### src/rtl/uart_rx_peripheral_if.sv
// uart_rx_peripheral_if: FIFO read port and sticky status of the UART receiver
interface uart_rx_peripheral_if;
  logic       i_uart_rx_rd;
  logic       i_uart_rx_err_clr;
  logic [7:0] o_uart_rx_pdata;
  logic       o_uart_rx_valid;
  logic       o_uart_fifo_full;
  logic       o_uart_rx_parity_err;
  logic       o_uart_rx_frame_err;
  logic       o_uart_rx_overrun;
  modport master (
    output i_uart_rx_rd, i_uart_rx_err_clr,
    input  o_uart_rx_pdata, o_uart_rx_valid, o_uart_fifo_full,
           o_uart_rx_parity_err, o_uart_rx_frame_err, o_uart_rx_overrun
  );
  modport slave (
    input  i_uart_rx_rd, i_uart_rx_err_clr,
    output o_uart_rx_pdata, o_uart_rx_valid, o_uart_fifo_full,
           o_uart_rx_parity_err, o_uart_rx_frame_err, o_uart_rx_overrun
  );
endinterface

### src/rtl/uart_rx_peripheral.sv
// uart_rx_peripheral: 16x oversampling 8N1/8E1/8O1 receiver feeding a FWFT FIFO with sticky error flags
module uart_rx_peripheral #(
  parameter int CLK_FREQ   = 50_000_000,
  parameter int BAUD_RATE  = 115200,
  parameter int PAR_EN     = 1,
  parameter int PAR_TYPE   = 0,
  parameter int FIFO_DEPTH = 16,
  parameter int DIV        = CLK_FREQ / (BAUD_RATE * 16)
) (
  input logic             i_uart_clk,
  input logic             i_uart_rst_n,
  input logic             i_uart_rx_sdata,
  uart_rx_peripheral_if.slave bus
);
  localparam int AW = $clog2(FIFO_DEPTH);
  localparam int DW = DIV > 1 ? $clog2(DIV) : 1;
  typedef enum logic [2:0] {IDLE, START, DATA, PARITY, STOP} state_t;
  state_t state, nxt;
  logic [1:0] sync;
  logic rx_s, armed, tick, centre, go, push, set_pe, set_fe, par_bad;
  logic pe_r, fe_r, ov_r;
  logic [DW-1:0] div_cnt;
  logic [3:0] smp_cnt;
  logic [2:0] bit_cnt;
  logic [7:0] shreg;
  logic [7:0] mem [FIFO_DEPTH];
  logic [AW:0] wr_ptr, rd_ptr;
  logic empty, full, do_pop, do_push;
  assign rx_s   = sync[1];
  assign tick   = div_cnt == DW'(DIV - 1);
  assign centre = tick && smp_cnt == 4'd7;
  always_ff @(posedge i_uart_clk or negedge i_uart_rst_n)
    if (!i_uart_rst_n) sync <= 2'b11;
    else sync <= {sync[0], i_uart_rx_sdata};
  always_ff @(posedge i_uart_clk or negedge i_uart_rst_n)
    if (!i_uart_rst_n) begin
      div_cnt <= '0;
      smp_cnt <= '0;
    end else if (go) begin
      div_cnt <= '0;
      smp_cnt <= '0;
    end else if (tick) begin
      div_cnt <= '0;
      smp_cnt <= smp_cnt + 4'd1;
    end else div_cnt <= div_cnt + DW'(1);
  always_ff @(posedge i_uart_clk or negedge i_uart_rst_n)
    if (!i_uart_rst_n) state <= IDLE;
    else state <= nxt;
  // leaving STOP early (at its centre) tolerates baud mismatch between ends
  always_comb begin
    nxt    = state;
    go     = 1'b0;
    push   = 1'b0;
    set_pe = 1'b0;
    set_fe = 1'b0;
    case (state)
      IDLE:   if (armed && !rx_s) begin
                nxt = START;
                go  = 1'b1;
              end
      START:  if (centre) nxt = rx_s ? IDLE : DATA;
      DATA:   if (centre && bit_cnt == 3'd7) nxt = PAR_EN != 0 ? PARITY : STOP;
      PARITY: if (centre) nxt = STOP;
      STOP:   if (centre) begin
                nxt    = IDLE;
                set_fe = !rx_s;
                set_pe = rx_s && par_bad;
                push   = rx_s && !par_bad;
              end
      default: nxt = IDLE;
    endcase
  end
  // armed is dropped on every entry to IDLE so a stuck-low line cannot retrigger
  always_ff @(posedge i_uart_clk or negedge i_uart_rst_n)
    if (!i_uart_rst_n) begin
      armed   <= 1'b0;
      bit_cnt <= '0;
      shreg   <= '0;
      par_bad <= 1'b0;
    end else begin
      armed <= state == IDLE && nxt == IDLE && (armed || rx_s);
      if (go) begin
        bit_cnt <= '0;
        par_bad <= 1'b0;
      end
      if (state == DATA && centre) begin
        shreg   <= {rx_s, shreg[7:1]};
        bit_cnt <= bit_cnt + 3'd1;
      end
      if (state == PARITY && centre) par_bad <= (^shreg ^ rx_s) != PAR_TYPE[0];
    end
  assign empty   = wr_ptr == rd_ptr;
  assign full    = wr_ptr == {~rd_ptr[AW], rd_ptr[AW-1:0]};
  assign do_pop  = bus.i_uart_rx_rd && !empty;
  assign do_push = push && (!full || do_pop);
  always_ff @(posedge i_uart_clk or negedge i_uart_rst_n)
    if (!i_uart_rst_n) begin
      wr_ptr <= '0;
      rd_ptr <= '0;
      for (int i = 0; i < FIFO_DEPTH; i++) mem[i] <= '0;
    end else begin
      if (do_push) begin
        mem[wr_ptr[AW-1:0]] <= shreg;
        wr_ptr <= wr_ptr + (AW+1)'(1);
      end
      if (do_pop) rd_ptr <= rd_ptr + (AW+1)'(1);
    end
  always_ff @(posedge i_uart_clk or negedge i_uart_rst_n)
    if (!i_uart_rst_n) begin
      pe_r <= 1'b0;
      fe_r <= 1'b0;
      ov_r <= 1'b0;
    end else begin
      pe_r <= set_pe | (pe_r & ~bus.i_uart_rx_err_clr);
      fe_r <= set_fe | (fe_r & ~bus.i_uart_rx_err_clr);
      ov_r <= (push & full & ~do_pop) | (ov_r & ~bus.i_uart_rx_err_clr);
    end
  assign bus.o_uart_rx_pdata      = mem[rd_ptr[AW-1:0]];
  assign bus.o_uart_rx_valid      = !empty;
  assign bus.o_uart_fifo_full     = full;
  assign bus.o_uart_rx_parity_err = pe_r;
  assign bus.o_uart_rx_frame_err  = fe_r;
  assign bus.o_uart_rx_overrun    = ov_r;
endmodule

### src/flat_wrapper.sv
// flat-port wrapper written by rule: the top's interface ports become plain ports
module uart_rx_peripheral_flat 
#(
  parameter int CLK_FREQ   = 50_000_000,
  parameter int BAUD_RATE  = 115200,
  parameter int PAR_EN     = 1,
  parameter int PAR_TYPE   = 0,
  parameter int FIFO_DEPTH = 16,
  parameter int DIV        = CLK_FREQ / (BAUD_RATE * 16)
)
  (i_uart_clk, i_uart_rst_n, i_uart_rx_sdata, bus_i_uart_rx_rd, bus_i_uart_rx_err_clr, bus_o_uart_rx_pdata, bus_o_uart_rx_valid, bus_o_uart_fifo_full, bus_o_uart_rx_parity_err, bus_o_uart_rx_frame_err, bus_o_uart_rx_overrun);
  uart_rx_peripheral_if bus_i ();
  input logic i_uart_clk;
  input logic i_uart_rst_n;
  input logic i_uart_rx_sdata;
  input wire logic [$bits(bus_i.i_uart_rx_rd)-1:0] bus_i_uart_rx_rd;
  input wire logic [$bits(bus_i.i_uart_rx_err_clr)-1:0] bus_i_uart_rx_err_clr;
  output wire logic [$bits(bus_i.o_uart_rx_pdata)-1:0] bus_o_uart_rx_pdata;
  output wire logic [$bits(bus_i.o_uart_rx_valid)-1:0] bus_o_uart_rx_valid;
  output wire logic [$bits(bus_i.o_uart_fifo_full)-1:0] bus_o_uart_fifo_full;
  output wire logic [$bits(bus_i.o_uart_rx_parity_err)-1:0] bus_o_uart_rx_parity_err;
  output wire logic [$bits(bus_i.o_uart_rx_frame_err)-1:0] bus_o_uart_rx_frame_err;
  output wire logic [$bits(bus_i.o_uart_rx_overrun)-1:0] bus_o_uart_rx_overrun;
  assign bus_i.i_uart_rx_rd = bus_i_uart_rx_rd;
  assign bus_i.i_uart_rx_err_clr = bus_i_uart_rx_err_clr;
  assign bus_o_uart_rx_pdata = bus_i.o_uart_rx_pdata;
  assign bus_o_uart_rx_valid = bus_i.o_uart_rx_valid;
  assign bus_o_uart_fifo_full = bus_i.o_uart_fifo_full;
  assign bus_o_uart_rx_parity_err = bus_i.o_uart_rx_parity_err;
  assign bus_o_uart_rx_frame_err = bus_i.o_uart_rx_frame_err;
  assign bus_o_uart_rx_overrun = bus_i.o_uart_rx_overrun;
  uart_rx_peripheral #(.CLK_FREQ(CLK_FREQ), .BAUD_RATE(BAUD_RATE), .PAR_EN(PAR_EN), .PAR_TYPE(PAR_TYPE), .FIFO_DEPTH(FIFO_DEPTH), .DIV(DIV)) u_core (.i_uart_clk(i_uart_clk), .i_uart_rst_n(i_uart_rst_n), .i_uart_rx_sdata(i_uart_rx_sdata), .bus(bus_i));
endmodule
### config.mk
export PLATFORM = ihp-sg13g2
export DESIGN_NAME = uart_rx_peripheral_flat
export DESIGN_NICKNAME = d
export VERILOG_FILES = /design/src/rtl/uart_rx_peripheral_if.sv /design/src/rtl/uart_rx_peripheral.sv /design/src/flat_wrapper.sv
export SDC_FILE = /design/constraint.sdc
export NUM_CORES = 1
export LEC_CHECK = 0
export ABC_AREA = 1
export ABC_CLOCK_PERIOD_IN_PS = 3600
export BUFFER_PORTS_ARGS = -buffer_cell sg13g2_buf_1
export CAP_MARGIN = 15
export CORE_ASPECT_RATIO = 1.1
export CORE_MARGIN = 20
export CORE_UTILIZATION = 60
export DETAILED_ROUTE_END_ITERATION = 6
export PLACE_DENSITY = 0.83
export SLEW_MARGIN = 10
export SYNTH_ARGS = -nofsm -noshare
export SYNTH_HDL_FRONTEND = slang
export SYNTH_SLANG_ARGS = --single-unit
export TNS_END_PERCENT = 1
### constraint.sdc
create_clock -name i_uart_clk -period 3.6 [get_ports i_uart_clk]
set_clock_uncertainty 0.2 [all_clocks]
set_input_delay 0.18 -clock i_uart_clk [delete_from_list [all_inputs] [get_ports i_uart_clk]]
set_output_delay 0.18 -clock i_uart_clk [all_outputs]
set_load 0.01 [all_outputs]
==> impl_metrics.ini, run 1 <==
[sta]
max_freq_ghz = 0.400
period_share_pct = 69.4
maxSlewHeadroom_pct = 82.9
hold_viol = 0
drv_slew = 0
worst_hold_slack_ns = 0.0778
drv_fanout = 1
fin_setup_tns_ns = 0
tightestPinTransition_ns = 0.428
rsz0062_at_grt = no
setup_ws_ns = 1.10
setup_viol = 0
layout_min_cycle_time_ns = 2.50

[power_and_ir_drop]
p_leak_uw = 0.584
p_seq_share_pct = 56.0
p_int_uw = 3940
switching_power_uw = 702
switching_share_pct = 15.1
combPwrFrac_pct = 2.1
clkPwrFrac_pct = 41.9
p_per_area_mw_per_mm2 = 272
ir_drop_uv = 5640

[critical_path]
slowest_stage = dfrbpq_1
worstPathArrival_ns = 2.12
crit_path_frequent_cell = buf_1
cp_top_family = buffers and inverters
cp.required_ns = 3.22
crit_chain = buf_1 -> nand2_1 -> inv_1 -> buf_1 -> buf_1 -> a22oi_1 -> a21oi_1 -> nor3_1 -> nor2_1 -> buf_1
end_kind = primary output
max_stage_delay_ns = 0.26
crit_buf_inv = 5
worst-path-max-fanout = 8
critPathKind = reg -> out
start_kind = flop

[layout]
final_common_cell = nand2_1
layout_common_cells = nand2_1 (288), nand3_1 (185), dfrbpq_1 (168), buf_1 (128), o21ai_1 (56)
fill_cells = 1117
final_util_pct = 69.3
antenna_cells = 0
nets = 1104
final_layout_size_suffix_gt1_share_pct = 5.70
areaGrowthSynthToFinish_pct = 12.2
fin_cells = 1105

[logic_synthesis]
seq_area_frac_synth_pct = 54.1
synth_seq_cells = 168
yosys.area.top_type = dfrbpq_1
avgSynthCellArea_um2 = 15.2
ys_types = 27
synth_area_leaders = dfrbpq_1 (54%), nand2_1 (14%), nand3_1 (11%), o21ai_1 (3.3%), buf_1 (2.7%)
syn-cell-area_mm2 = 0.0152
synth_nets = 1005
ys_warn_count = 1
synth.top_cell.area_share_pct = 54.1
synthCells = 1000

[hold_path]
hold_class = in -> reg

[run]
drv_cap = 0

[global_routing]
grt_usage_pct = 10.5
grt_pass1_wl_um = 47800
grt.overflow.total = 0
antenna_found_initial = 0
grt_util_metal4_pct = 0.851
grt_pass1_vias = 7067
grt_max_degree = 17
busiest_layer = Metal2
use_metal2_pct = 26.5
use_metal3_pct = 15.9

[detailed_routing]
drc = 0
drt-pass1-iter-count = 4
finalWirelength_um = 30500
routed-via-count = 7286
drt-initial-drc-count = 495
wl_per_cell_um = 27.6
final_antenna_net_count = 0
routed_via_density = 6.59

[place]
dpl.hpwl_um = 22200
place_inst = 1043
routabilityCongestion = 0.502
preCtsSetupSlack_ns = 1.38
io_buffer_count = 17

[clock_tree]
clockBufferDepth = 3
cts_buffers = 49
clk_pin_slew_ns = 0.03
cts_tree = done
clockRootBuffer = buf_8
cts.sinks = 168
ctsHtreeMaxLevel = 5
clk_latency_ns = 0.37
cts_resized = 0

[die]
start_util_pct = 61.7
fp-row-count = 43
die_height_um = 207
n_tap_cell = 0
fp.dieW_um = 192
io_pins = 18
core_mm2 = 0.0247
die_area_mm2 = 0.0397

[status]
violations = max-fanout violations
status = finished with violations
==> worst min-delay path: cells and delay by family <==
family	cells	cell delay, ns
buf+inv	3	0.43
==> synth_stat cells (all sizes together) <==
cell,count
nand2,293
nand3,185
dfrbpq,168
buf,85
o21ai,56
inv,41
nand2b,41
nor2,33
a21oi,24
nor3,19
xnor2,17
a221oi,10
a22oi,10
nor2b,8
xor2,3
a21o,2
and2,2
nand4,2
nand3b,1
==> power groups by stage <==
stage	logic, uW	clock network [uW]	registers (uW)
after floorplan	51.4	0	2620
after global placement	90.8	0	2620
after detailed placement	94.4	0	2620
after CTS	98.3	1940	2600
after global routing	112	2040	2600
final	96.5	1940	2600
==> cell families (layout without fill, tap and decap cells) <==
logic type	count (synthesis)	count (layout)	synth area share, %
AOI/OAI and AO/OA	102	102	6.60
xor gates and xnor gates	20	20	1.91
buffers and inverters	126	231	6.09
DFF	168	168	54.1
and+or+nand+nor	584	584	31.3
==> registers in the layout (all words and copies together), names as in the netlist, 2 cells and up <==
register,count
u_core.state,3
u_core.sync,2
u_core.rd_ptr,5
u_core.wr_ptr,5
u_core.shreg,8
u_core.bit_cnt,3
u_core.mem,128
u_core.div_cnt,5
u_core.smp_cnt,4
==> final cells by class <==
cell class / count / area (um2) / area share (%)
clock buffer: 49 / 1500 / 8.81
clock inverter: 8 / 43.5 / 0.255
inverter: 41 / 225 / 1.32
multi-input combinational: 706 / 6060 / 35.5
sequential: 168 / 8230 / 48.2
timing repair buffer: 133 / 1010 / 5.92
==> through the flow <==
step | instance area (um2) | total power (uW)
finish | 17100 | 4640
global route | 17100 | 4750
CTS | 17100 | 4640
detailed placement | 15400 | 2710
global placement | 15400 | 2710
floorplan | 15200 | 2670
==> worst paths after layout <==
| path | start | endpoint | depth (start not counted) | slack [ns] |
|---|---|---|---|---|
| setup / recovery | u_core.rd_ptr[0]$_DFFE_PN0P_ | bus_o_uart_rx_pdata[4] | 10 | 1.10 |
| hold / removal | i_uart_rx_sdata | u_core.sync[0]$_DFF_PN1_ | 3 | 0.08 |
| setup reg to reg | u_core.div_cnt[0]$_DFF_PN0_ | u_core.mem[96]$_DFFE_PN0P_ | 13 | 1.33 |
| hold reg to reg | u_core.mem[52]$_DFFE_PN0P_ | u_core.mem[52]$_DFFE_PN0P_ | 2 | 0.08 |
| max in group asynchronous | i_uart_rst_n | u_core.mem[120]$_DFFE_PN0P_ | 6 | 1.88 |
| min in group asynchronous | i_uart_rst_n | u_core.mem[58]$_DFFE_PN0P_ | 2 | 0.34 |
==> metal layers <==
metal   routed length (um)  up-vias
Metal1                   -     3621
Metal2               15300     3340
Metal3               13100      319
Metal4                2050        6
Metal5                 105        -
==> timing repair <==
action	in CTS	in global routing
endpoints found under the hold margin	13	0
setup buffers	0	0
hold buffers	5	0
No activity file was read; power rests on OpenSTA's default activity.
==> run 2: changes to the inputs <==
--- a/config.mk
+++ b/config.mk
@@ -5,15 +5,15 @@
 export SDC_FILE = /design/constraint.sdc
 export NUM_CORES = 1
 export LEC_CHECK = 0
-export ABC_AREA = 1
-export ABC_CLOCK_PERIOD_IN_PS = 3600
+export ABC_AREA = 0
+export ABC_CLOCK_PERIOD_IN_PS = 2400
 export BUFFER_PORTS_ARGS = -buffer_cell sg13g2_buf_1
 export CAP_MARGIN = 15
 export CORE_ASPECT_RATIO = 1.1
 export CORE_MARGIN = 20
 export CORE_UTILIZATION = 60
 export DETAILED_ROUTE_END_ITERATION = 6
-export PLACE_DENSITY = 0.83
+export PLACE_DENSITY = 0.84
 export SLEW_MARGIN = 10
 export SYNTH_ARGS = -nofsm -noshare
 export SYNTH_HDL_FRONTEND = slang
==> constraint.sdc (replaced) <==
create_clock -name i_uart_clk -period 2.4 [get_ports i_uart_clk]
set_clock_uncertainty 0.2 [all_clocks]
set_input_delay 0.12 -clock i_uart_clk [delete_from_list [all_inputs] [get_ports i_uart_clk]]
set_output_delay 0.12 -clock i_uart_clk [all_outputs]
set_load 0.01 [all_outputs]
==> run 2 against run 1 <==
Count of clock-buffer cells in the layout stayed put. The flow still finishes with violations (max-fanout violations). Cell count is 39% lower. Wire length is 22% lower. Critical endpoint is now bus_o_uart_rx_pdata[7]. Critical path depth is 4 lower. Core utilization hardly changed. Sequential cell count stayed put. Sequential share of layout area is 2.6 points higher. Synthesized cell count is 43% lower.
==> impl_metrics.ini, run 2 <==
[status]
status = finished with violations
violations = max-fanout violations

[layout]
final_layout_size_suffix_gt1_share_pct = 8.75
areaGrowthSynthToFinish_pct = 12.3
nets = 673
max_flop_register = u_core.mem
finalInstanceArea_mm2 = 0.0162
reg_top3 = u_core.mem: 128 flops, u_core.shreg: 8 flops
final_common_cell = dfrbpq_1
layout_common_cells = dfrbpq_1 (168), mux2_1 (145), buf_1 (99), mux4_1 (34), buf_8 (33)
fill_cells = 904
fin_cells = 674
largest_register_ffs = 128
antenna_cells = 0
final_util_pct = 69.2

[die]
n_tap_cell = 0
core_mm2 = 0.0234
die_height_um = 203
start_util_pct = 61.6
fp-row-count = 42
die_area_mm2 = 0.0380
io_pins = 18
fp.dieW_um = 188

[sta]
tightestPinTransition_ns = 0.410
setup_viol = 0
rsz0062_at_grt = no
max_freq_ghz = 0.463
fin_setup_tns_ns = 0
setup_ws_ns = 0.240
hold_viol = 0
maxSlewHeadroom_pct = 83.6
drv_slew = 0
drv_fanout = 1
period_share_pct = 90.0
layout_min_cycle_time_ns = 2.16

[global_routing]
grt_usage_pct = 8.56
grt_max_degree = 17
grt_pass1_vias = 5293
grt.overflow.total = 0
antenna_found_initial = 0
grt_pass1_wl_um = 37700

[detailed_routing]
metal2Wirelength_um = 13100
drt-initial-drc-count = 287
routed-via-count = 4970
final_antenna_net_count = 0
wl_metal3_um = 9690
drt-pass1-iter-count = 4
top_layer = Metal4
finalWirelength_um = 23700
metal4_length_um = 929
drc = 0
routed_via_density = 7.37
wl_per_cell_um = 35.1

[place]
routabilityCongestion = 0.494
placed_area_mm2 = 0.0146
preCtsSetupSlack_ns = 0.343
io_buffer_count = 17
dpl.hpwl_um = 16800
place_inst = 613

[clock_tree]
cts.hold.buffers_added = 4
cts_setup_buffers = 0
clk_pin_slew_ns = 0.03
cts.sinks = 168
ctsHtreeMaxLevel = 5
cts_buffers = 49
cts_resized = 0
cts_tree = done
clk_latency_ns = 0.37
clockBufferDepth = 3
clockRootBuffer = buf_8

[logic_synthesis]
seq_area_frac_synth_pct = 57.1
synth_seq_cells = 168
ys_types = 28
syn-cell-area_mm2 = 0.0144
yosys.area.top_type = dfrbpq_1
synth_nets = 575
synth_area_leaders = dfrbpq_1 (57%), mux2_1 (18%), mux4_1 (9.0%), xnor2_1 (2.0%), buf_1 (1.7%)
avgSynthCellArea_um2 = 25.3
synth-main-ff-cell = dfrbpq_1
ys_warn_count = 1
synthCells = 570
yosysMostFrequentCell = dfrbpq_1
synthTopCellsByCount = dfrbpq_1 (168), mux2_1 (145), buf_1 (34), mux4_1 (34), nand4_1 (21)
synth.top_cell.area_share_pct = 57.1

[critical_path]
end_kind = primary output
worstPathArrival_ns = 1.84
worst-path-max-fanout = 8
critPathKind = reg -> out
cp.required_ns = 2.08
start_kind = flop

[power_and_ir_drop]
p_per_area_mw_per_mm2 = 432
p_leak_uw = 0.586
ir_drop_uv = 5640

[run]
drv_cap = 0

[hold_path]
hold_class = in -> reg
==> run 2: cell count changes after synthesis, moves of 16 or more <==
cell      previous run  this run
buf_1               57        34
buf_2               25         8
buf_4                1        17
inv_1               40         8
mux2_1               0       145
mux4_1               0        34
nand2_1            288        18
nand2b_1            41         4
nand3_1            185         9
nand4_1              2        21
o21ai_1             56        15
==> run 2: per-stage QoR <==
stage,hold slack [ns],total power [uW]
after floorplan,-0.0292,4050
after global placement,-0.0145,4100
after detailed placement,-0.0102,4120
after CTS,0.00675,7010
after global routing,0.00483,7160
final,0.0138,6990
==> run 2: layer usage <==
metal / vias up / GRT usage [%]
Metal5: - / 0
Metal4: 0 / 0.128
Metal3: 130 / 12.5
Metal2: 2426 / 22.8
Metal1: 2414 / -
==> run 2: critical path, stage by stage, from the launching register on <==
cell	delay, ns
dfrbpq_1	0.32
buf_1	0.38
mux4_1	0.33
nor2b_1	0.08
a21oi_1	0.14
o21ai_1	0.10
buf_1	0.11
==> run 2: cell families (layout without fill, tap and decap cells) <==
family / after synthesis / in the layout / share of synthesized area, %
and+or+nand+nor: 97 / 97 / 6.37
AOI/OAI and AO/OA: 27 / 27 / 1.75
DFF: 168 / 168 / 57.1
xor gates and xnor gates: 30 / 30 / 3.02
buffers and inverters: 69 / 173 / 4.56
muxes: 179 / 179 / 27.2
==> run 2: area by class of cell <==
class / instances / area (um2) / share of cell area [%]
sequential: 168 / 8230 / 50.8
multi-input combinational: 333 / 5530 / 34.2
clock buffer: 49 / 1500 / 9.29
timing repair buffer: 108 / 846 / 5.22
clock inverter: 8 / 43.5 / 0.269
inverter: 8 / 43.5 / 0.269
==> run 2: final timing paths <==
path / start / end / slack [ns] / depth (start not counted)
setup reg to reg: u_core.div_cnt[2]$_DFF_PN0_ / u_core.mem[96]$_DFFE_PN0P_ / 0.28 / 8
min in group asynchronous: i_uart_rst_n / u_core.shreg[2]$_DFFE_PN0P_ / 0.03 / 2
hold reg to reg: u_core.rd_ptr[4]$_DFFE_PN0P_ / u_core.rd_ptr[4]$_DFFE_PN0P_ / 0.09 / 1
setup / recovery: u_core.rd_ptr[0]$_DFFE_PN0P_ / bus_o_uart_rx_pdata[7] / 0.24 / 6
max in group asynchronous: i_uart_rst_n / u_core.div_cnt[3]$_DFF_PN0_ / 1.33 / 4
hold / removal: i_uart_rx_sdata / u_core.sync[0]$_DFF_PN1_ / 0.01 / 3
==> run 2: power by group <==
group	switching (uW)	internal [uW]	total, uW
Sequential	46.8	3880	3930
Combinational	96.1	71.1	167
Clock	913	1990	2900
Total	1060	5940	6990
